### src/rtl/control_interface_output_if.sv
// Bundle of the capture/exchange inputs and serial-output signals of
// control_interface_output; master drives captures and exchanges, slave is the serializer.
interface control_interface_output_if #(
  parameter int N_OUTPUT   = 8,
  parameter int ADDR_WIDTH = 3
);
  logic                    sta;
  logic [N_OUTPUT*32-1:0]  data_in;
  logic                    exchange_data_sig;
  logic [31:0]             V_out;
  logic [ADDR_WIDTH-1:0]   addr_out;
  logic                    valid_out;
  logic                    busy;
  logic                    done_sig;
  logic                    overrun;
  logic                    fp_err;

  modport master (
    output sta, data_in, exchange_data_sig,
    input  V_out, addr_out, valid_out, busy, done_sig, overrun, fp_err
  );

  modport slave (
    input  sta, data_in, exchange_data_sig,
    output V_out, addr_out, valid_out, busy, done_sig, overrun, fp_err
  );
endinterface

### src/rtl/control_interface_output.sv
// Captures N_OUTPUT control-result words on sta and streams a snapshot of them word by
// word on exchange. Optional feature macro: CTRL_OUT_FP_SANITIZE_EN (zero Inf/NaN words).
module control_interface_output #(
  parameter int N_OUTPUT   = 8,
  parameter int ADDR_WIDTH = 3
) (
  input  logic                        clk,
  input  logic                        rst,
  control_interface_output_if.slave   bus
);

  typedef enum logic [1:0] {
    IDLE = 2'd0,
    SEND = 2'd1,
    DONE = 2'd2
  } state_t;

  localparam logic [ADDR_WIDTH-1:0] LAST = ADDR_WIDTH'(N_OUTPUT - 1);

  state_t                state, state_nxt;
  logic [ADDR_WIDTH-1:0] cnt, cnt_nxt;
  logic                  start;
  logic [31:0]           cap_bank  [N_OUTPUT];
  logic [31:0]           send_bank [N_OUTPUT];
  logic [31:0]           word;
  logic [31:0]           emit;

  always_comb begin
    state_nxt = state;
    cnt_nxt   = cnt;
    start     = 1'b0;
    case (state)
      IDLE: begin
        if (bus.exchange_data_sig) begin
          state_nxt = SEND;
          cnt_nxt   = '0;
          start     = 1'b1;
        end
      end
      SEND: begin
        if (cnt == LAST) begin
          state_nxt = DONE;
          cnt_nxt   = '0;
        end else begin
          cnt_nxt = cnt + 1'b1;
        end
      end
      DONE:    state_nxt = IDLE;
      default: state_nxt = IDLE;
    endcase
  end

  always_ff @(posedge clk or posedge rst) begin
    if (rst) begin
      state <= IDLE;
      cnt   <= '0;
    end else begin
      state <= state_nxt;
      cnt   <= cnt_nxt;
    end
  end

  // send_bank copies the pre-edge capture contents, so a simultaneous sta lands only in cap_bank
  always_ff @(posedge clk or posedge rst) begin
    if (rst) begin
      for (int unsigned k = 0; k < N_OUTPUT; k++) begin
        cap_bank[k]  <= '0;
        send_bank[k] <= '0;
      end
    end else begin
      if (bus.sta) begin
        for (int unsigned k = 0; k < N_OUTPUT; k++)
          cap_bank[k] <= bus.data_in[32*k +: 32];
      end
      if (start) begin
        for (int unsigned k = 0; k < N_OUTPUT; k++)
          send_bank[k] <= cap_bank[k];
      end
    end
  end

  assign word = send_bank[cnt];

`ifdef CTRL_OUT_FP_SANITIZE_EN
  logic non_finite;
  assign non_finite = &word[30:23];
  assign emit       = non_finite ? '0 : word;

  always_ff @(posedge clk or posedge rst) begin
    if (rst)
      bus.fp_err <= 1'b0;
    else if (state == SEND && non_finite)
      bus.fp_err <= 1'b1;
  end
`else
  assign emit       = word;
  assign bus.fp_err = 1'b0;
`endif

  always_ff @(posedge clk or posedge rst) begin
    if (rst) begin
      bus.valid_out <= 1'b0;
      bus.addr_out  <= '0;
      bus.V_out     <= '0;
      bus.busy      <= 1'b0;
      bus.done_sig  <= 1'b0;
      bus.overrun   <= 1'b0;
    end else begin
      bus.valid_out <= (state == SEND);
      bus.addr_out  <= (state == SEND) ? cnt : '0;
      bus.V_out     <= (state == SEND) ? emit : '0;
      bus.busy      <= (state != IDLE);
      bus.done_sig  <= (state == DONE);
      if (bus.exchange_data_sig && state != IDLE)
        bus.overrun <= 1'b1;
    end
  end

endmodule

### src/flat_wrapper.sv
// flat-port wrapper written by rule: the top's interface ports become plain ports
module control_interface_output_flat 
#(
  parameter int N_OUTPUT   = 8,
  parameter int ADDR_WIDTH = 3
)
  (clk, rst, bus_sta, bus_data_in, bus_exchange_data_sig, bus_V_out, bus_addr_out, bus_valid_out, bus_busy, bus_done_sig, bus_overrun, bus_fp_err);
  control_interface_output_if #(.N_OUTPUT(N_OUTPUT), .ADDR_WIDTH(ADDR_WIDTH)) bus_i ();
  input  logic clk;
  input  logic rst;
  input wire logic [$bits(bus_i.sta)-1:0] bus_sta;
  input wire logic [$bits(bus_i.data_in)-1:0] bus_data_in;
  input wire logic [$bits(bus_i.exchange_data_sig)-1:0] bus_exchange_data_sig;
  output wire logic [$bits(bus_i.V_out)-1:0] bus_V_out;
  output wire logic [$bits(bus_i.addr_out)-1:0] bus_addr_out;
  output wire logic [$bits(bus_i.valid_out)-1:0] bus_valid_out;
  output wire logic [$bits(bus_i.busy)-1:0] bus_busy;
  output wire logic [$bits(bus_i.done_sig)-1:0] bus_done_sig;
  output wire logic [$bits(bus_i.overrun)-1:0] bus_overrun;
  output wire logic [$bits(bus_i.fp_err)-1:0] bus_fp_err;
  assign bus_i.sta = bus_sta;
  assign bus_i.data_in = bus_data_in;
  assign bus_i.exchange_data_sig = bus_exchange_data_sig;
  assign bus_V_out = bus_i.V_out;
  assign bus_addr_out = bus_i.addr_out;
  assign bus_valid_out = bus_i.valid_out;
  assign bus_busy = bus_i.busy;
  assign bus_done_sig = bus_i.done_sig;
  assign bus_overrun = bus_i.overrun;
  assign bus_fp_err = bus_i.fp_err;
  control_interface_output #(.N_OUTPUT(N_OUTPUT), .ADDR_WIDTH(ADDR_WIDTH)) u_core (.clk(clk), .rst(rst), .bus(bus_i));
endmodule
### config.mk
export PLATFORM = asap7
export DESIGN_NAME = control_interface_output_flat
export DESIGN_NICKNAME = d
export VERILOG_FILES = /design/src/rtl/control_interface_output_if.sv /design/src/rtl/control_interface_output.sv /design/src/flat_wrapper.sv
export SDC_FILE = /design/constraint.sdc
export NUM_CORES = 1
export LEC_CHECK = 0
export BUFFER_PORTS_ARGS = -buffer_cell BUFx2_ASAP7_75t_R
export CAP_MARGIN = 10
export CORE_ASPECT_RATIO = 1.5
export CORE_MARGIN = 2.5
export CORE_UTILIZATION = 59
export CORNER = BC
export CTS_CLUSTER_SIZE = 24
export DETAILED_ROUTE_END_ITERATION = 7
export GPL_TIMING_DRIVEN = 0
export PLACE_DENSITY = 0.88
export SKIP_CTS_REPAIR_TIMING = 1
export SYNTH_ARGS = -nofsm -noshare
export SYNTH_HDL_FRONTEND = slang
export SYNTH_SLANG_ARGS = --single-unit
### constraint.sdc
# times in ps, capacitances in fF
create_clock -name clk -period 1437 [get_ports clk]
set_clock_uncertainty 15 [all_clocks]
set_input_delay 71.85 -clock clk [delete_from_list [all_inputs] [get_ports clk]]
set_output_delay 71.85 -clock clk [all_outputs]
set_load 5 [all_outputs]
==> impl_metrics.tcl, run 1 <==
set metrics [dict create \
    worst_slew_margin_pct 60.39 \
    critical_path.endpoint_type "primary output" \
    main_synth_ff_type "DFFASRHQNx1_ASAP7_75t_R" \
    internal_power_mw 1.355 \
    clock_power_share_pct 18.1 \
    synth.distinct_cells 23 \
    synth-seq-cells 556 \
    timing.final.setup_violations 0 \
    power.switching_uw 715.9 \
    crit_fanout 1 \
    detailedPlacementHpwl_mm 7.452 \
    synth_top_area_share_pct 58.08 \
    placement.cell_area_um2 418.6 \
    via_count_of_the_first_global_routing_pass 22419 \
    share_of_flip_flops_with_an_asynchronous_set_or_reset_pct 100.0 \
    first_pass_grt_wire_length_mm 13.52 \
    cts_htree_levels 1 \
    grt-ovfl-total 0 \
    power_total_mw 2.071 \
    detail_route.wirelength_mm 9.696 \
    post-route-worst-setup-slack_ps 1196 \
    drv_cap 0 \
    timing_worst_setup_path_type "flop to primary output" \
    max-clock-path-buffers 3 \
    synthMostInstantiatedCell "DFFASRHQNx1_ASAP7_75t_R" \
    seq_area_frac_synth_pct 58.08 \
    final_period_minus_worst_setup_slack_ps 241.0 \
    place.port_buffers 298 \
    gpl.final_weighted_congestion 0.6090 \
    startpoint_type "flop" \
    multi_input_area_um2 130.8 \
    power.share.switching_pct 34.57 \
    antenna_violating_nets_post_route 0 \
    synth.cells.most_frequent "556 x DFFASRHQNx1_ASAP7_75t_R, 514 x NAND2x1_ASAP7_75t_R, 386 x OA21x2_ASAP7_75t_R" \
    post_synth_inst_count 2228 \
    detail_route.wl_per_cell_um 2.679 \
    initial_core_util_pct 59.95 \
    ctsRootBufferMaster "BUFx8_ASAP7_75t_R" \
    clock_latency_ps 76 \
    grtUsageTotal_pct 12.09 \
    route.detailed.vias_per_inst 7.229 \
    die_w_um 25.25 \
    die-area_um2 893.2 \
    synth_top_area_cell "DFFASRHQNx1_ASAP7_75t_R" \
    num-fill-cells 2656 \
    pre_cts_ws_ps 1177 \
    floorplan.io_pins 300 \
    cp.required_ps 1350 \
    report.final.hold_viol_count 0 \
    cts_tree "done" \
    fmax_mhz 4150 \
    min-delay-path-class "input pin to flop" \
    final-seq-area_um2 210.8 \
    total_power_divided_by_cell_area_nw_per_um2 4623 \
    drt_first_iter_violations 793 \
    final-max-slew-violation-count 0 \
    outcome "finished, final reports clean" \
    avgSynthCellArea_um2 0.1629 \
    floorplan.core_area_um2 605.3 \
    layout.nets 3651 \
    leakagePower_nw 223.8 \
    final_cycle_share_pct 16.77 \
    die_h_um 35.37 \
    antenna_cells_inserted 0 \
    yosysWarningCount 1 \
    rsz0062_at_grt "no" \
    drcViolationCount 0 \
    worst_ep_arrival_time_ps 154 \
    synthesis.area_um2 362.9 \
    final_layout_size_suffix_gt1_share_pct 41.95 \
    grt_max_degree 63 \
    post_synth_main_area_contributors "DFFASRHQNx1_ASAP7_75t_R 58%, NAND2x1_ASAP7_75t_R 12%, OA21x2_ASAP7_75t_R 11%" \
    critical-path-max-stage-delay_ps 47 \
    timing.critical_path.slowest_stage_cell "DFFASRHQNx1_ASAP7_75t_R" \
    firstDrtPassIters 4 \
    seq_power_share_pct 44.1 \
    worst_setup_hold_path_clk_slew_ps 16 \
    cts.sinks 556 \
    ff2ff_setup_slack_ps 1203 \
    placementRows 111 \
    syn2layout_area_growth_pct 23.42 \
    cts_made_buffers 27 \
    cp_cell_sequence "INVx1 -> BUFx2" \
    p_comb_share_pct 37.8 \
    vdd_ir_drop_max_uv 2036 \
    max_slew.worst_pin.slew_ps 126.8 \
    via_count_of_the_routed_design 26162 \
    post-route-cell-area_um2 447.9 \
]
## final cells by class
class,instances,share of cell area [%]
Clock inverter,1,0.02279
Clock buffer,34,2.100
Sequential cell,556,47.06
Inverter,177,1.758
Tie cell,557,5.440
Buffer,156,2.989
Tap cell,222,1.445
Timing Repair Buffer,579,9.978
Multi-Input combinational cell,1337,29.21
## cells in the final DEF (no fill, tap or decap), types with 2 or more instances in the layout
cell type,instances
INVx1_ASAP7_75t_R,173
OA211x2_ASAP7_75t_R,129
BUFx8_ASAP7_75t_R,8
AND3x1_ASAP7_75t_R,4
BUFx2_ASAP7_75t_R,672
AND2x2_ASAP7_75t_R,130
OR4x1_ASAP7_75t_R,35
BUFx6f_ASAP7_75t_R,8
BUFx12f_ASAP7_75t_R,2
AOI21x1_ASAP7_75t_R,128
DFFASRHQNx1_ASAP7_75t_R,556
AO21x1_ASAP7_75t_R,4
BUFx16f_ASAP7_75t_R,34
NAND2x1_ASAP7_75t_R,514
TIEHIx1_ASAP7_75t_R,556
INVx4_ASAP7_75t_R,2
OA21x2_ASAP7_75t_R,386
BUFx4f_ASAP7_75t_R,14
BUFx3_ASAP7_75t_R,30
AND4x2_ASAP7_75t_R,4
## cell families (layout without fill, tap and decap cells)
| logic type | after synthesis | count (layout) | share of synthesized area (%) |
|---|---|---|---|
| other | 2 | 557 | 0.02411 |
| flip-flops | 556 | 556 | 58.08 |
| buffers and inverters | 333 | 947 | 5.850 |
| AO/OA/AOI/OAI | 648 | 648 | 19.25 |
| AND/OR/NAND/NOR | 689 | 689 | 16.80 |
## per-stage QoR
stage | instances | utilization [%] | hold slack, ps | setup TNS [ps]
global route | 3619 | 73.99 | 0.08155 | 0
floorplan | 2783 | - | 23.36 | 0
detailed placement | 3313 | 69.16 | 25.30 | 0
global placement | 3303 | 68.62 | 24.78 | -38.62
finish | 3619 | 73.99 | 3.804 | 0
CTS | 3348 | 70.73 | -22.24 | 0
## per-layer routing
layer | GRT usage, % | wire (µm)
M2 | 25.66 | 2760
M3 | 23.82 | 4851
M4 | 4.343 | 1499
M5 | 5.941 | 582
M6 | 0 | 1
M7 | 0 | 0
## power by group through the flow
stage	combinational [mW]	clock [mW]	sequential, mW
2_1_floorplan	0.610	0	0.943
3_3_place_gp	0.738	0	0.968
3_5_place_dp	0.754	0	0.924
4_1_cts	0.758	0.372	0.911
5_1_grt	0.809	0.388	0.919
6_report	0.783	0.375	0.913
## worst paths after layout
path,from,to,depth (start not counted)
worst max-delay path,u_core.bus.V_out[3]$_DFF_PP0_,bus_V_out[3],2
worst min-delay path,bus_data_in[246],u_core.cap_bank[22]$_DFFE_PP0P_,3
worst max register to register,u_core.state[0]$_DFFE_PP0P_,u_core.send_bank[28]$_DFFE_PP0P_,6
worst min register to register,u_core.cap_bank[200]$_DFFE_PP0P_,u_core.send_bank[200]$_DFFE_PP0P_,1
max in group asynchronous,rst,u_core.cap_bank[173]$_DFFE_PP0P_,7
min in group asynchronous,rst,u_core.cap_bank[25]$_DFFE_PP0P_,4
## state kept, by name, indices dropped and copies added (netlist names)
register	cells
u_core.send_bank	256
u_core.bus.done_sig	1
u_core.bus.V_out	32
u_core.bus.addr_out	3
u_core.bus.overrun	1
u_core.bus.busy	1
u_core.state	2
u_core.cap_bank	256
u_core.bus.valid_out	1
u_core.cnt	3
## worst max-delay path, delay by kind of cell, from the launching register on
| kind | cells | cell delay, ps |
|---|---|---|
| DFF | 1 | 47 |
| buffers and inverters | 2 | 30 |
(Power assumes the default switching activity.)
==> run 2, diff against run 1 <==
--- a/config.mk
+++ b/config.mk
@@ -5,16 +5,17 @@
 export SDC_FILE = /design/constraint.sdc
 export NUM_CORES = 1
 export LEC_CHECK = 0
+export ABC_AREA = 1
 export BUFFER_PORTS_ARGS = -buffer_cell BUFx2_ASAP7_75t_R
 export CAP_MARGIN = 10
 export CORE_ASPECT_RATIO = 1.5
 export CORE_MARGIN = 2.5
-export CORE_UTILIZATION = 59
+export CORE_UTILIZATION = 54
 export CORNER = BC
 export CTS_CLUSTER_SIZE = 24
 export DETAILED_ROUTE_END_ITERATION = 7
 export GPL_TIMING_DRIVEN = 0
-export PLACE_DENSITY = 0.88
+export PLACE_DENSITY = 0.85
 export SKIP_CTS_REPAIR_TIMING = 1
 export SYNTH_ARGS = -nofsm -noshare
 export SYNTH_HDL_FRONTEND = slang
==> constraint.sdc (replaced) <==
# times in ps, capacitances in fF
create_clock -name clk -period 200 [get_ports clk]
set_clock_uncertainty 15 [all_clocks]
set_input_delay 10 -clock clk [delete_from_list [all_inputs] [get_ports clk]]
set_output_delay 10 -clock clk [all_outputs]
set_load 5 [all_outputs]
==> impl_metrics.tcl, run 2 <==
set metrics [dict create \
    outcome "finished, violations left" \
    violations "hold timing, slew limit, setup timing" \
    timing.hold.ws_ps -68.13 \
    vdd_ir_drop_max_uv 22050 \
    drt_first_iter_violations 855 \
    final_period_minus_worst_setup_slack_ps 211.0 \
    worst_setup_hold_path_clk_slew_ps 15 \
    synthesis.area_um2 377.1 \
    startpoint_type "flop" \
    post-route-worst-setup-slack_ps -10.98 \
    report.final.hold_viol_count 404 \
    leakagePower_nw 234.7 \
    grt_max_degree 149 \
    cp_cell_sequence "BUFx6f -> AND2x4 -> NAND2x2 -> BUFx6f -> BUFx12f -> BUFx4 -> NOR2x1 -> AO21x1" \
    via_count_of_the_routed_design 29651 \
    floorplan.core_area_um2 690.5 \
    timing.critical_path.slowest_stage_cell "DFFASRHQNx1_ASAP7_75t_R" \
    clock_latency_ps 78 \
    cts.sinks 556 \
    worst_path_dominant_cell_family "buffers and inverters" \
    r2r_start "u_core.state[1]$_DFFE_PP0P_" \
    cts_tree "done" \
    timing.setup.tns_ps -625.3 \
    initial_core_util_pct 54.62 \
    min-delay-path-class "input pin to asynchronous set/reset pin" \
    layout_top_registers "u_core.cap_bank (256), u_core.send_bank (256), u_core.bus.V_out (32)" \
    firstDrtPassIters 5 \
    detailedPlacementHpwl_mm 7.636 \
    power.switching_mw 6.490 \
    synth.distinct_cells 21 \
    total_power_divided_by_cell_area_nw_per_um2 32650 \
    drcViolationCount 0 \
    wl_m2_mm 2.970 \
    die_w_um 26.58 \
    antenna_violating_nets_post_route 0 \
    share_of_flip_flops_with_an_asynchronous_set_or_reset_pct 100.0 \
    syn2layout_area_growth_pct 34.25 \
    max_slew.worst_pin.slew_ps 346.0 \
    main_synth_ff_type "DFFASRHQNx1_ASAP7_75t_R" \
    final-max-slew-violation-count 80 \
    detail_route.wirelength_mm 10.95 \
    synthMostInstantiatedCell "DFFASRHQNx1_ASAP7_75t_R" \
    first_pass_grt_wire_length_mm 13.84 \
    post_synth_main_area_contributors "DFFASRHQNx1_ASAP7_75t_R 56%, NOR2x1_ASAP7_75t_R 12%, AO21x1_ASAP7_75t_R 12%" \
    grtUsageTotal_pct 11.28 \
    cp.required_ps 243 \
    fmax_mhz 4740 \
    cp.buffers_inverters 4 \
    clock_power_share_pct 16.6 \
    worst_slew_margin_pct -8.136 \
    grt-ovfl-total 0 \
    place.port_buffers 297 \
    timing.final.setup_violations 141 \
    critical-path-max-stage-delay_ps 43 \
    drv_cap 0 \
    max-clock-path-buffers 3 \
    floorplan.io_pins 300 \
    synth_top_area_share_pct 55.89 \
    layout.nets 4399 \
    layout.cells.most_common_list "1119 x BUFx2_ASAP7_75t_R, 556 x DFFASRHQNx1_ASAP7_75t_R, 556 x TIEHIx1_ASAP7_75t_R, 515 x AO21x1_ASAP7_75t_R, 499 x NOR2x1_ASAP7_75t_R" \
    internal_power_mw 10.04 \
    m4RoutedLength_mm 1.473 \
    m3RoutedLength_mm 5.753 \
    placementRows 119 \
    route.detailed.vias_per_inst 6.760 \
    cts_htree_levels 1 \
    synth_top_area_cell "DFFASRHQNx1_ASAP7_75t_R" \
    finalCoreUtilization_pct 73.32 \
    power_total_mw 16.53 \
    seq_power_share_pct 36.5 \
    antenna_cells_inserted 0 \
    die_h_um 37.37 \
    ctsRootBufferMaster "BUFx8_ASAP7_75t_R" \
    crit_fanout 7 \
    yosysWarningCount 1 \
    worst_setup_path_startpoint "u_core.state[1]$_DFFE_PP0P_" \
    synth.cells.most_frequent "556 x DFFASRHQNx1_ASAP7_75t_R, 516 x NOR2x1_ASAP7_75t_R, 515 x AO21x1_ASAP7_75t_R" \
    p_comb_share_pct 46.8 \
    cts_made_buffers 27 \
    avgSynthCellArea_um2 0.1512 \
    final_cycle_share_pct 105.5 \
    detail_route.wl_per_cell_um 2.496 \
    path_common_cell "BUFx6f_ASAP7_75t_R" \
    power.share.switching_pct 39.26 \
    post_synth_inst_count 2494 \
    commonest_non_fill_non_tap_cell_in_the_layout "BUFx2_ASAP7_75t_R" \
    rsz0062_at_grt "yes" \
    worst_ep_arrival_time_ps 254 \
    critical_path.endpoint_type "flop" \
    via_count_of_the_first_global_routing_pass 22946 \
    timing_worst_setup_path_type "flop to flop" \
    final_layout_size_suffix_gt1_share_pct 32.86 \
    seq_area_frac_synth_pct 55.89 \
    gpl.final_weighted_congestion 0.6380 \
    synth-seq-cells 556 \
    die-area_um2 993.1 \
]
-- run 2: cell types whose count changed after synthesis, sizes merged, moves of 61 or more --
cell / previous run / this run
NOR2: 0 / 516
AO21: 4 / 515
OA21: 386 / 0
NAND2: 515 / 161
OAI21: 1 / 193
OA211: 129 / 0
AND2: 130 / 67
AOI21: 128 / 65
INV: 177 / 238
-- run 2: stage by stage --
stage,setup WS (ps),hold WS [ps],cells,area [µm²]
after CTS,-30.68,-76.22,3626,441.5
after global routing,-14.04,-75.84,4386,506.3
final,-10.98,-68.13,4386,506.3
after detailed placement,-22.49,9.008,3588,431.7
after global placement,-118.0,8.808,3584,430.1
after floorplan,0.7335,-2.697,3049,401.5
-- run 2: path summary, 6_finish.rpt --
| path | to | slack, ps | cells past startpoint |
|---|---|---|---|
| max | u_core.send_bank[84]$_DFFE_PP0P_ | -11 | 8 |
| max reg2reg | u_core.send_bank[84]$_DFFE_PP0P_ | -11 | 8 |
| max in group asynchronous | u_core.cap_bank[6]$_DFFE_PP0P_ | 32 | 4 |
| min in group clk | u_core.cap_bank[172]$_DFFE_PP0P_ | -68 | 2 |
| min reg2reg | u_core.send_bank[55]$_DFFE_PP0P_ | 18 | 1 |
| min | u_core.cap_bank[235]$_DFFE_PP0P_ | -68 | 2 |
-- run 2: power groups by stage --
stage               logic, mW  clock network (mW)  registers (mW)
CTS                      6.79                2.73            6.02
detailed placement       6.76                   0            6.11
floorplan                5.65                   0            6.04
global route             7.99                2.84            6.09
global placement         6.69                   0            6.13
finish                   7.74                2.75            6.04
-- run 2: logic make-up after synthesis --
group / count (synthesis) / synth area share, %
DFF: 556 / 55.89
AOI/OAI and AO/OA: 774 / 19.96
buffers and inverters: 411 / 6.642
and+or+nand+nor: 749 / 17.40
other: 2 / 0.02320
xor gates and xnor gates: 2 / 0.08505
-- run 2: cell type report --
type | instances | area (µm²)
tie cells | 557 | 24.36
clock buffers | 38 | 9.769
fillers | 2960 | 184.2
plain buffers | 170 | 20.19
multi-input cells | 1525 | 142.2
well taps | 238 | 6.940
flip-flops and latches | 556 | 210.8
inverters | 238 | 10.63
repair buffers | 1064 | 81.41
-- run 2: metal layers --
layer,share of wire [%],GRT usage (%),vias up
M7,0.027,0,-
M6,0,0,2
M5,6.8,7.069,4
M4,13,3.030,334
M3,53,22.41,2595
M2,27,23.22,16127
M1,-,-,10589
==> run 3, diff against run 2 <==
--- a/config.mk
+++ b/config.mk
@@ -5,7 +5,7 @@
 export SDC_FILE = /design/constraint.sdc
 export NUM_CORES = 1
 export LEC_CHECK = 0
-export ABC_AREA = 1
+export ABC_AREA = 0
 export BUFFER_PORTS_ARGS = -buffer_cell BUFx2_ASAP7_75t_R
 export CAP_MARGIN = 10
 export CORE_ASPECT_RATIO = 1.5
==> impl_metrics.tcl, run 3 (synthesized netlist as in run 1, its figures left out) <==
set metrics [dict create \
    gr-usage-m2_pct 23.86 \
    worst_setup_hold_path_clk_slew_ps 16 \
    min-delay-path-class "input pin to asynchronous set/reset pin" \
    timing.final.setup_violations 157 \
    place.port_buffers 298 \
    ctsRootBufferMaster "BUFx8_ASAP7_75t_R" \
    cts_tree "done" \
    timing_worst_setup_path_type "flop to flop" \
    floorplan.io_pins 300 \
    wl_m2_mm 2.892 \
    drcViolationCount 0 \
    report.final.hold_viol_count 494 \
    violations "hold timing, slew limit, setup timing" \
    final-instance-count-excl-fill 4037 \
    detailedPlacementHpwl_mm 7.564 \
    timing.critical_path.slowest_stage_cell "DFFASRHQNx1_ASAP7_75t_R" \
    grt.m4_usage_pct 4.518 \
    commonest_non_fill_non_tap_cell_in_the_layout "BUFx2_ASAP7_75t_R" \
    final_layout_size_suffix_gt1_share_pct 48.20 \
    via_count_of_the_first_global_routing_pass 22457 \
    timing.hold.ws_ps -69.66 \
    die-area_um2 961.6 \
    initial_core_util_pct 54.87 \
    grt.busiest_layer "M2" \
    syn2layout_area_growth_pct 32.52 \
    final-max-slew-violation-count 140 \
    outcome "finished, violations left" \
    cts_htree_levels 1 \
    layout_top_registers "u_core.cap_bank (256), u_core.send_bank (256), u_core.bus.V_out (32)" \
    clock_power_share_pct 17.4 \
    first_pass_grt_wire_length_mm 13.70 \
    p_comb_share_pct 39.8 \
    power.switching_mw 5.310 \
    firstDrtPassIters 5 \
    final_cycle_share_pct 108.2 \
    placementRows 116 \
    max_slew.worst_pin.slew_ps 435.2 \
    startpoint_type "flop" \
    r2r_start "u_core.state[0]$_DFFE_PP0P_" \
    drt_first_iter_violations 780 \
    rr_endpoint "u_core.bus.V_out[9]$_DFF_PP0_" \
    worst_ep_arrival_time_ps 262 \
    floorplan.core_area_um2 661.3 \
    layout.nets 4061 \
    die_w_um 26.17 \
    max-clock-path-buffers 3 \
    crit_fanout 10 \
    multi_input_area_um2 130.8 \
    worst-r2r-cell-count 6 \
    post-route-worst-setup-slack_ps -16.34 \
    final_period_minus_worst_setup_slack_ps 216.3 \
    detail_route.wirelength_mm 10.43 \
    critical_path.endpoint_type "flop" \
    path_common_cell "BUFx6f_ASAP7_75t_R" \
    internal_power_mw 10.02 \
    ff2ff_setup_slack_ps -16 \
    via_count_of_the_routed_design 28319 \
    cp.required_ps 245 \
    worst_slew_margin_pct -35.99 \
    m4RoutedLength_mm 1.593 \
    grt_max_degree 152 \
    num-fill-cells 2699 \
    layout.cells.most_common_list "1060 x BUFx2_ASAP7_75t_R, 556 x DFFASRHQNx1_ASAP7_75t_R, 556 x TIEHIx1_ASAP7_75t_R, 514 x NAND2x1_ASAP7_75t_R, 386 x OA21x2_ASAP7_75t_R" \
    cp_cell_sequence "BUFx6f -> INVx6 -> AND4x2 -> BUFx6f -> OA211x2 -> OR4x1" \
    grt-ovfl-total 0 \
    die_h_um 36.75 \
    fmax_mhz 4622 \
    m3RoutedLength_mm 5.260 \
    vdd_ir_drop_max_uv 19730 \
    clock_latency_ps 77 \
    worst_path_dominant_cell_family "simple AND/OR/NAND/NOR gates" \
    final-seq-area_um2 210.8 \
    cts.sinks 556 \
    power.share.switching_pct 34.64 \
    dpl.cell_count 3317 \
    seq_power_share_pct 42.8 \
    drv_cap 0 \
    m3_usage_pct 22.82 \
    gpl.final_weighted_congestion 0.6684 \
    cts_made_buffers 27 \
    route.detailed.vias_per_inst 7.015 \
    detail_route.wl_per_cell_um 2.584 \
    antenna_cells_inserted 0 \
    cp.buffers_inverters 3 \
    total_power_divided_by_cell_area_nw_per_um2 31880 \
    grtUsageTotal_pct 11.51 \
    critical-path-max-stage-delay_ps 51 \
    leakagePower_nw 248.7 \
    antenna_violating_nets_post_route 0 \
    rsz0062_at_grt "yes" \
]
## run 3: routing by layer
layer | up-vias | part of all wire [%]
M5 | 6 | 6.5
M2 | 15648 | 28
M6 | 0 | 0.048
M4 | 297 | 15
M7 | - | 0
M1 | 9799 | -
M3 | 2569 | 50
## run 3: final cells by class
cell class | count | share of cell area [%]
tie | 557 | 5.066
timing repair buffer | 989 | 15.39
tap | 232 | 1.407
clock inverter | 1 | 0.07276
sequential | 556 | 43.83
clock buffer | 32 | 1.883
buffer | 156 | 3.481
inverter | 177 | 1.677
multi-input combinational | 1337 | 27.20
## run 3: worst reg2reg max path, delay by kind of cell (launching register included)
kind,cells,stage delay [ps]
AO/OA/AOI/OAI,1,28
flip-flops,1,51
AND/OR/NAND/NOR,2,55
buffers and inverters,3,52
## run 3: power groups by stage
stage | registers (mW) | logic [mW] | clock network (mW)
global route | 6.61 | 6.27 | 2.75
detailed placement | 6.65 | 5.42 | 0
floorplan | 6.55 | 4.38 | 0
finish | 6.56 | 6.10 | 2.66
CTS | 6.55 | 5.45 | 2.64
global placement | 6.69 | 5.33 | 0
## run 3: how the worst max path moves through the flow
stage / startpoint / endpoint / slack, ps / depth (start not counted)
after floorplan: rst / u_core.bus.V_out[0]$_DFF_PP0_ / 0.7 / 1
after global placement: rst / u_core.cap_bank[169]$_DFFE_PP0P_ / -124 / 2
after detailed placement: rst / u_core.cap_bank[237]$_DFFE_PP0P_ / -37 / 5
after CTS: u_core.state[0]$_DFFE_PP0P_ / u_core.send_bank[60]$_DFFE_PP0P_ / -27 / 6
after global routing: u_core.state[0]$_DFFE_PP0P_ / u_core.bus.V_out[24]$_DFF_PP0_ / -14 / 6
final: u_core.state[0]$_DFFE_PP0P_ / u_core.bus.V_out[9]$_DFF_PP0_ / -16 / 6
## run 3: through the flow
stage	area (µm²)	power, mW	worst slack (ps)	setup TNS [ps]	util (%)
2_1_floorplan	387.2	10.93	0.7335	0	-
3_3_place_gp	415.7	12.02	-123.6	-47798	62.86
3_5_place_dp	417.5	12.07	-36.62	-5765	63.13
4_1_cts	426.9	14.65	-27.00	-4089	64.55
5_1_grt	480.9	15.63	-14.03	-831.6	72.72
6_report	480.9	15.33	-16.34	-1165	72.72
